==> src/rtl/stack_reverser.sv <==
// stack_reverser: client-side controller for a PushDownStack. Accepts a framed
// valid/ready byte stream, pushes each beat, and on end of frame pops the stack
// back out so each frame leaves in reverse order.
//
// Optional feature macro: STACK_REV_FLUSH_EN adds a `flush` input and a DISCARD
// state that empties the stack without emitting any beat.
//
// Ports:
//   Clk, Rst                   clock, async active-low reset (shared with stack)
//   in_data/in_valid/in_last   upstream beat, in_ready back-pressure
//   out_data/out_valid/out_last reversed beat (registered), out_ready accept
//   stk_en/stk_pushpop/stk_wdata  stack controls (pushpop 0 = push, 1 = pop)
//   stk_rdata/stk_empty/stk_full  stack status; rdata valid the cycle after a pop
//   overflow                   sticky: a frame was force-ended by a full stack
//   flush (macro only)         discard the frame in flight
module stack_reverser #(
  parameter int DATA_W = 8,
  parameter int DEPTH  = 128,
  parameter int CNT_W  = 8
) (
  input  logic              Clk,
  input  logic              Rst,
`ifdef STACK_REV_FLUSH_EN
  input  logic              flush,
`endif
  input  logic [DATA_W-1:0] in_data,
  input  logic              in_valid,
  input  logic              in_last,
  output logic              in_ready,
  output logic [DATA_W-1:0] out_data,
  output logic              out_valid,
  output logic              out_last,
  input  logic              out_ready,
  output logic              stk_en,
  output logic              stk_pushpop,
  output logic [DATA_W-1:0] stk_wdata,
  input  logic [DATA_W-1:0] stk_rdata,
  input  logic              stk_empty,
  input  logic              stk_full,
  output logic              overflow
);

  typedef enum logic [2:0] {
    FILL,
    POP,
    CAPT,
    OUT
`ifdef STACK_REV_FLUSH_EN
    , DISCARD
`endif
  } state_t;

  localparam logic [CNT_W-1:0] CNT_MAX = CNT_W'(DEPTH);

  state_t           state;
  logic [CNT_W-1:0] count;
  logic             accept;
  logic             flush_req;

`ifdef STACK_REV_FLUSH_EN
  assign flush_req = flush;
`else
  assign flush_req = 1'b0;
`endif

  // A flush request in FILL wins over a push so the discarded frame cannot grow.
  assign in_ready = (state == FILL) && !stk_full && !flush_req;
  assign accept   = in_valid && in_ready;

  // Pushes are combinational on accept; pops are driven from POP (and DISCARD).
  // Never issue a pop to an empty stack, even if count and the stack disagree.
  always_comb begin
    stk_en = accept || ((state == POP) && !stk_empty);
`ifdef STACK_REV_FLUSH_EN
    if ((state == DISCARD) && (count != '0) && !stk_empty) stk_en = 1'b1;
`endif
  end
  assign stk_pushpop = (state != FILL);
  assign stk_wdata   = in_data;

  always_ff @(posedge Clk or negedge Rst) begin
    if (!Rst) begin
      state     <= FILL;
      count     <= '0;
      out_data  <= '0;
      out_valid <= 1'b0;
      out_last  <= 1'b0;
      overflow  <= 1'b0;
    end else begin
      case (state)
        FILL: begin
          if (flush_req) begin
`ifdef STACK_REV_FLUSH_EN
            state <= DISCARD;
`endif
          end else if (accept) begin
            if (count != CNT_MAX) count <= count + 1'b1;
            if (in_last) state <= POP;
          end else if (stk_full && in_valid) begin
            // Stack is full with a beat waiting: close the frame here. The
            // waiting beat stays on the input and starts the next frame.
            overflow <= 1'b1;
            state    <= POP;
          end
        end
        POP: begin
          // The pop already hit the stack this cycle, so count follows it
          // even if a flush diverts the FSM.
          if (count != '0) count <= count - 1'b1;
          state <= CAPT;
`ifdef STACK_REV_FLUSH_EN
          if (flush_req) state <= DISCARD;
`endif
        end
        CAPT: begin
          if (flush_req) begin
`ifdef STACK_REV_FLUSH_EN
            state <= DISCARD;
`endif
          end else begin
            out_data  <= stk_rdata;
            out_valid <= 1'b1;
            // count was decremented in POP, so zero marks the first-in beat.
            out_last  <= (count == '0);
            state     <= OUT;
          end
        end
        OUT: begin
          if (flush_req) begin
            out_valid <= 1'b0;
`ifdef STACK_REV_FLUSH_EN
            state     <= DISCARD;
`endif
          end else if (out_ready) begin
            out_valid <= 1'b0;
            state     <= (count != '0) ? POP : FILL;
          end
        end
`ifdef STACK_REV_FLUSH_EN
        DISCARD: begin
          out_valid <= 1'b0;
          if (count != '0) count <= count - 1'b1;
          else             state <= FILL;
        end
`endif
        default: state <= FILL;
      endcase
    end
  end

endmodule

==> config.mk <==
export PLATFORM = ihp-sg13g2
export DESIGN_NAME = stack_reverser
export DESIGN_NICKNAME = d
export VERILOG_FILES = /design/src/rtl/stack_reverser.sv
export SDC_FILE = /design/constraint.sdc
export NUM_CORES = 1
export LEC_CHECK = 0
export BUFFER_PORTS_ARGS = -buffer_cell sg13g2_buf_2
export CAP_MARGIN = 20
export CORE_MARGIN = 35
export CORE_UTILIZATION = 30
export DETAILED_ROUTE_END_ITERATION = 6
export MAX_ROUTING_LAYER = Metal4
export PLACE_DENSITY = 0.53
export SYNTH_ARGS = -nofsm -noshare
export SYNTH_HDL_FRONTEND = slang
export SYNTH_SLANG_ARGS = --single-unit
==> constraint.sdc <==
create_clock -name Clk -period 1.02 [get_ports Clk]
set_input_delay 0.102 -clock Clk [delete_from_list [all_inputs] [get_ports Clk]]
set_output_delay 0.102 -clock Clk [all_outputs]
set_load 0.1 [all_outputs]
==> impl_metrics.yaml, run 1 <==
placed_design:
  dp.cells: 133
  post-place-ws_ps: 35.4
  place_hpwl_mm: 3.24
  port_buffers: 28
  gp_congestion: 0.658
finish:
  area_delta_synth_final_pct: 25.8
  drive_gt1_frac: 0.364
  final_cell_mix: "buf_2, dfrbpq_1, buf_1, mux2_1, xor2_1"
  ff_latch_area_um2: 1040
  multi_input_comb_area_um2: 844
  final_common_cell: "buf_2"
  finalNonFillerCells: 151
  fillers: 379
  fin_util: 0.404
  antenna_cells: 0
  nets: 173
power_and_ir_drop:
  power.density_nw_per_um2: 1690
  ir_worst_vdd_mv: 7.18
  power.leakage_nw: 239
routing:
  metal2_length_mm: 2.15
  drt_pre_antenna_iters: 4
  vias_per_cell: 6.17
  dr_wl_metal4_um: 41
  wl_per_cell_um: 28.4
  wl_mm: 4.29
  dr_total_vias: 932
  first_iter_violations: 19
  wl_metal3_mm: 2.09
  drc: 0
  ant_nets: 0
critical_path:
  crit_arrival_ps: 1060
  critPathLaunchType: "flop"
  crit_required_ps: 1090
  end_kind: "flop"
  r2r_cells: 5
  path_max_fanout: 5
  cp-startpoint: "count[1]$_DFFE_PN0P_"
  reg2reg_from: "count[1]$_DFFE_PN0P_"
  path_class: "flop to flop"
floorplan:
  num_rows: 20
  die_h_um: 151
  taps: 0
  pin_count: 45
  core_area_um2: 6060
  fp.dieArea_um2: 22700
  floorplan.initialDensity: 0.321
  die_w_um: 151
yosys:
  synth-simple-area-share: 0.175
  syn_avg_cell_area_um2: 18.9
  synth_comb_area_leader: "simple AND/OR/NAND/NOR gates"
  synth_seq_cells: 21
  synthMuxAreaShare: 0.0840
  synth.net_count: 126
  ys_types: 25
  synth_cells: 103
  ys_warn_count: 1
  ys_seq_area_frac: 0.529
  synth-compound-area-share: 0.0978
  synth-xor-area-share: 0.0672
  netlist_area_um2: 1950
timing:
  finalHoldViolCount: 0
  setup_tns_ps: 0
  drv_fanout: 0
  max_clock_freq_mhz: 1010
  slew_headroom: 0.910
  setup_ws_ps: 31.0
  timing.final.crit_share: 0.970
  drv_slew: 0
  rsz0062_at_grt: "yes"
  worst_pin_slew_ps: 226
  hold_ws_ps: 100
  setup_viol: 0
  fin_crit_ps: 989
  finClkSkew_ps: 5.64
worst_hold_path:
  hold_start: "in_valid"
  hp-class: "input pin to flop"
  hold_depth: 3
global_route:
  grt_pass1_vias: 957
  grt_pass1_wl_mm: 6.29
  grt_max_degree: 9
  antenna_found_initial: 0
  grtUsageTotal: 0.0352
  grt_overflow: 0
cts:
  clk_latency_ps: 190
  cts_htree_levels: 2
  clkSinkCount: 21
  path_clk_slew_ps: 50
  ctsHoldBuffers: 0
  cts_buffer_depth: 2
  root_buffer: "buf_4"
  cts_tree: "built"
  cts_buffers: 5
outcome:
  status: "complete, no violations"
job:
  cap_violations: 0
[metrics by stage]
stage,power (W),instance area (um^2)
after CTS,0.00407,2370
after global placement,0.00360,2220
after global routing,0.00433,2450
final,0.00414,2450
after detailed placement,0.00361,2220
after floorplan,0.00326,1970
[worst max-delay path, stage by stage (launching register included)]
cell and delay, ps:
dfrbpq_2 210, nor3_2 170, buf_1 110, a21o_1 150, a22oi_1 120, xor2_1 120
[cell type report]
| type | instances | share of cell area |
|---|---|---|
| multi-input combinational | 69 | 0.345 |
| clock inverter | 3 | 0.00667 |
| clock buffer | 5 | 0.0297 |
| sequential | 21 | 0.424 |
| inverter | 3 | 0.00667 |
| timing repair buffer | 50 | 0.188 |
[where the power goes]
group          internal (W)  switching (W)  total, W
Clock              0.000190       0.000195  0.000385
Combinational      0.000642        0.00130   0.00194
Sequential          0.00164       0.000183   0.00182
[cells in the mapped netlist, drive strengths merged]
master | instances | area [um^2]
xnor2 | 1 | 14.5
a21oi | 2 | 18.1
a21o | 2 | 25.4
nand2b | 2 | 18.1
a22oi | 7 | 75.9
nor3 | 1 | 16.3
mux2 | 9 | 163
o21ai | 3 | 27.2
nor2b | 4 | 39.9
buf | 10 | 74.4
a221oi | 3 | 43.5
nor2 | 5 | 36.3
xor2 | 8 | 116
nand4 | 4 | 43.5
nand3 | 6 | 54.4
dfrbpq | 21 | 1030
nor4 | 1 | 21.8
and2 | 5 | 45.4
and4 | 1 | 16.3
nand3b | 1 | 12.7
inv | 3 | 16.3
nand2 | 3 | 21.8
or3 | 1 | 14.5
[flip-flops by register name (all words and copies together) (netlist names)]
name,count
out_valid,1
overflow,1
count,8
out_last,1
out_data,8
state,2
[logic make-up after synthesis]
family	Yosys count
and+or+nand+nor	34
DFF	21
AOI/OAI and AO/OA	17
buffers and inverters	13
xor gates and xnor gates	9
muxes	9
[final timing paths]
kind,to,slack [ps]
min in group asynchronous,count[3]$_DFFE_PN0P_,130
max reg2reg,count[2]$_DFFE_PN0P_,30
max in group asynchronous,out_data[5]$_DFFE_PN0P_,630
max,count[2]$_DFFE_PN0P_,30
min reg2reg,overflow$_DFFE_PN0P_,290
min,overflow$_DFFE_PN0P_,100
[per-layer routing]
metal / part of all wire / track usage
Metal4: 0.0096 / 0.000600
Metal2: 0.50 / 0.0564
Metal3: 0.49 / 0.0457
Metal5: 0 / -
[timing repair]
item | in CTS | in global routing
gates cloned | 0 | 0
pin swaps | 0 | 8
setup buffers | 3 | 8
setup endpoints to repair | 2 | 12
resized for setup | 5 | 10
Note: power is estimated with default switching activity, not from simulation.
==> inputs of run 2 (changes only) <==
==> constraint.sdc (replaced) <==
create_clock -name Clk -period 1.02 [get_ports Clk]
set_input_delay 0.051 -clock Clk [delete_from_list [all_inputs] [get_ports Clk]]
set_output_delay 0.051 -clock Clk [all_outputs]
set_load 0.1 [all_outputs]
==> run 2 against run 1 <==
  * Clock skew rose by 1.0 ps
  * Via count decreased by 7.7%
  * Routed wire length down 4.4%
  * Sequential share of layout area fell by 0.16 points
  * Count of clock-buffer cells in the layout is the same
  * Cell count decreased by 0.66%
  * Largest cell class unchanged
  * Cell area fell by 0.15%
  * Register-to-register slack better by 20 ps
==> impl_metrics.yaml, run 2 (synthesis results as in run 1) <==
outcome:
  status: "complete, no violations"
timing:
  timing.final.crit_share: 0.955
  worst_pin_slew_ps: 227
  finalHoldViolCount: 0
  drv_fanout: 0
  max_clock_freq_mhz: 1030
  drv_slew: 0
  fin_crit_ps: 974
  hold_ws_ps: 54.8
  setup_viol: 0
  slew_headroom: 0.910
  finClkSkew_ps: 6.68
  rsz0062_at_grt: "yes"
floorplan:
  pin_count: 45
  die_w_um: 151
  floorplan.initialDensity: 0.321
  fp.dieArea_um2: 22700
  die_h_um: 151
  core_area_um2: 6060
  taps: 0
  num_rows: 20
finish:
  reg.largest.list: "count x8, out_data x8, state x2"
  fillers: 398
  fin_util: 0.403
  nets: 172
  drive_gt1_frac: 0.333
  stdcell_area_um2: 2440
  final_cell_mix: "buf_2, dfrbpq_1, buf_1, mux2_1, xor2_1"
  antenna_cells: 0
  area_delta_synth_final_pct: 25.7
  final_common_cell: "buf_2"
  finalNonFillerCells: 150
routing:
  dr_total_vias: 860
  drc: 0
  wl_per_cell_um: 27.4
  drt_pre_antenna_iters: 4
  vias_per_cell: 5.73
  first_iter_violations: 18
  ant_nets: 0
  wl_mm: 4.10
job:
  cap_violations: 0
critical_path:
  crit_required_ps: 1090
  reg2reg_from: "state[0]$_DFFE_PN0P_"
  critPathBufInv: 1
  cp_cell_sequence: "nor2b_2, buf_1, xnor2_1, a221oi_1, xor2_1"
  end_kind: "flop"
  cp_slowest_cell: "dfrbpq_2"
  reg2reg_slack_ps: 50
  cp_slowest_stage_delay_ps: 240
  path_class: "flop to flop"
  crit_arrival_ps: 1040
  path_delay_family: "flip-flops"
  r2r_cells: 5
  r2r_end: "count[1]$_DFFE_PN0P_"
  path_max_fanout: 8
  critPathLaunchType: "flop"
placed_design:
  place_hpwl_mm: 3.30
  port_buffers: 28
  gp_congestion: 0.659
  dp.cells: 133
  dpl_cell_area_um2: 2220
global_route:
  grtUsageTotal: 0.0332
  grt_pass1_wl_mm: 5.84
  grt_overflow: 0
  grt_pass1_vias: 916
  grt_max_degree: 9
  antenna_found_initial: 0
cts:
  cts_buffer_depth: 2
  clkSinkCount: 21
  ctsHoldBuffers: 0
  cts_buffers: 5
  cts_htree_levels: 2
  root_buffer: "buf_4"
  path_clk_slew_ps: 50
  clk_latency_ps: 190
  cts_tree: "built"
power_and_ir_drop:
  fin_total_pwr_w: 0.00412
  ir_worst_vdd_mv: 9.61
  power.density_nw_per_um2: 1690
  power.leakage_nw: 236
worst_hold_path:
  hp-class: "input pin to flop"
  min_to: "out_data[1]$_DFFE_PN0P_"
  hold_depth: 2
  hold_start: "stk_rdata[1]"
==> run 2: repair_timing <==
item / CTS / global route
pin swaps: 0 / 11
resized for setup: 3 / 7
setup buffers: 2 / 7
setup endpoints to repair: 2 / 12
==> run 2: how the worst max path moves through the flow <==
stage	start	endpoint	slack, ps	cells after the start
after floorplan	state[1]$_DFFE_PN0P_	stk_en	-170	3
final	state[0]$_DFFE_PN0P_	count[1]$_DFFE_PN0P_	50	5
after global routing	state[0]$_DFFE_PN0P_	count[2]$_DFFE_PN0P_	-30	4
after global placement	count[0]$_DFFE_PN0P_	out_last$_DFFE_PN0P_	50	4
after detailed placement	count[0]$_DFFE_PN0P_	out_last$_DFFE_PN0P_	30	4
after CTS	count[0]$_DFFE_PN0P_	out_last$_DFFE_PN0P_	0.8	4
==> run 2: through the flow <==
| stage | setup TNS [ps] | setup WS, ps |
|---|---|---|
| 3_3_place_gp | 0 | 45.7 |
| 3_5_place_dp | 0 | 32.1 |
| 5_1_grt | -115 | -25.6 |
| 4_1_cts | 0 | 0.786 |
| 2_1_floorplan | -309 | -168 |
| 6_report | 0 | 46.1 |
==> run 2: where the power goes <==
| part | switching, W | internal, W |
|---|---|---|
| Sequential | 0.000195 | 0.00163 |
| Combinational | 0.00126 | 0.000668 |
| Clock | 0.000183 | 0.000189 |
| Total | 0.00163 | 0.00249 |
==> run 2: layer usage <==
metal,routed length [um],track usage,share of wire,up-vias
Metal3,2060,0.0429,0.50,6
Metal1,-,-,-,472
Metal5,0,-,0,-
Metal2,2040,0.0536,0.50,382
Metal4,10,0.000600,0.0024,0
==> run 2: layout make-up <==
cell class,instances,area (um^2),share of cell area
clock buffers,5,72.6,0.0297
repair buffers,49,466,0.191
inverters,3,16.3,0.00668
multi-input cells,69,840,0.344
clock inverters,3,16.3,0.00668
flip-flops and latches,21,1030,0.422
==> inputs of run 3 (changes only) <==
- PLACE_DENSITY: 0.53 -> 0.6
==> run 3 against run 2 <==
  * Total power is 0.85% lower
  * Maximum frequency is 3.4% lower
  * Critical path depth stayed put
  * Register-to-register slack worse by 30 ps
  * Routed wire length is 2.5% higher
  * Largest cell class unchanged
  * Largest power group unchanged
==> impl_metrics.yaml, run 3 (synthesis results as in run 1) <==
finish:
  final_common_cell: "buf_2"
  drive_gt1_frac: 0.345
  stdcell_area_um2: 2400
  fin_util: 0.396
  area_delta_synth_final_pct: 23.3
  antenna_cells: 0
  multi_input_comb_area_um2: 840
  ff_latch_area_um2: 1040
  reg.largest.list: "count x8, out_data x8, state x2"
  finalNonFillerCells: 145
  nets: 167
  fillers: 385
  final_cell_mix: "buf_2, dfrbpq_1, buf_1, mux2_1, xor2_1"
critical_path:
  cp_cell_sequence: "nor2b_2, buf_2, nand4_1, a22oi_1, xor2_1"
  cp_slowest_stage_delay_ps: 230
  reg2reg_slack_ps: 10
  path_class: "flop to flop"
  cp_slowest_cell: "dfrbpq_2"
  r2r_cells: 5
  reg2reg_from: "state[0]$_DFFE_PN0P_"
  cp-endpoint: "count[6]$_DFFE_PN0P_"
  crit_required_ps: 1080
  critPathLaunchType: "flop"
  crit_arrival_ps: 1070
  cp-startpoint: "state[0]$_DFFE_PN0P_"
  r2r_end: "count[6]$_DFFE_PN0P_"
  path_max_fanout: 7
  end_kind: "flop"
timing:
  drv_slew: 0
  setup_viol: 0
  worst_pin_slew_ps: 224
  slew_headroom: 0.911
  finalHoldViolCount: 0
  max_clock_freq_mhz: 992
  drv_fanout: 0
  fin_crit_ps: 1010
  finClkSkew_ps: 8.22
  setup_tns_ps: 0
  timing.final.crit_share: 0.988
  rsz0062_at_grt: "yes"
placed_design:
  dpl_cell_area_um2: 2210
  gp_congestion: 0.677
  place_hpwl_mm: 3.27
  dp.cells: 129
  port_buffers: 28
global_route:
  grtUsageTotal: 0.0344
  grt_pass1_wl_mm: 5.99
  grt_pass1_vias: 898
  grt_max_degree: 9
  antenna_found_initial: 0
  grt_overflow: 0
routing:
  metal2_length_mm: 2.14
  wl_mm: 4.21
  dr_total_vias: 908
  wl_metal3_mm: 1.98
  drt_pre_antenna_iters: 4
  vias_per_cell: 6.26
  drc: 0
  first_iter_violations: 33
  dr_wl_metal4_um: 85
  wl_per_cell_um: 29.0
  ant_nets: 0
power_and_ir_drop:
  power.density_nw_per_um2: 1700
  power.leakage_nw: 242
  fin_total_pwr_w: 0.00409
  ir_worst_vdd_mv: 5.57
cts:
  cts_htree_levels: 2
  clkSinkCount: 21
  cts_buffers: 5
  cts_tree: "built"
  path_clk_slew_ps: 50
  cts_buffer_depth: 2
  ctsHoldBuffers: 0
  clk_latency_ps: 190
  root_buffer: "buf_4"
floorplan:
  num_rows: 20
  pin_count: 45
  die_w_um: 151
  fp.dieArea_um2: 22700
  die_h_um: 151
  floorplan.initialDensity: 0.321
  taps: 0
  core_area_um2: 6060
outcome:
  status: "complete, no violations"
worst_hold_path:
  hold_depth: 3
  hp-class: "input pin to flop"
  hold_start: "in_valid"
job:
  cap_violations: 0
## run 3: repair_timing
item,CTS,global route
setup buffers,1,7
resized for setup,2,8
setup endpoints to repair,3,11
pin swaps,0,12
## run 3: worst max-delay path, delay by kind of cell, from the launching register on
kind / cells / cell delay, ps
compound gates: 1 / 140
xor+xnor: 1 / 130
buf+inv: 1 / 120
flops: 1 / 230
simple gates: 2 / 250
## run 3: power by group
group	switching, W	internal (W)	total, W
clock network	0.000194	0.000190	0.000384
registers	0.000195	0.00164	0.00183
logic	0.00125	0.000618	0.00187
## run 3: cell type report
type,instances,area share
clock inverter,3,0.00681
clock buffer,5,0.0303
inverter,3,0.00681
sequential,21,0.433
multi-input combinational,69,0.350
timing repair buffer,44,0.173
## run 3: stage by stage
step	worst slack, ps	hold slack [ps]
detailed placement	2.67	102
finish	11.8	50.7
global placement	28.5	102
floorplan	-168	148
global route	-57.1	43.3
CTS	-20.6	49.0
## run 3: layer usage
metal | track usage | up-vias | part of all wire
Metal5 | - | - | 0
Metal4 | 0 | 0 | 0.020
Metal3 | 0.0423 | 26 | 0.47
Metal2 | 0.0588 | 419 | 0.51
Metal1 | - | 463 | -
## run 3: worst min path at each step
stage / end / slack, ps
final: overflow$_DFFE_PN0P_ / 50
after global routing: out_data[5]$_DFFE_PN0P_ / 40
after floorplan: count[0]$_DFFE_PN0P_ / 150
after CTS: out_data[5]$_DFFE_PN0P_ / 50
after global placement: stk_wdata[1] / 100
after detailed placement: stk_wdata[1] / 100
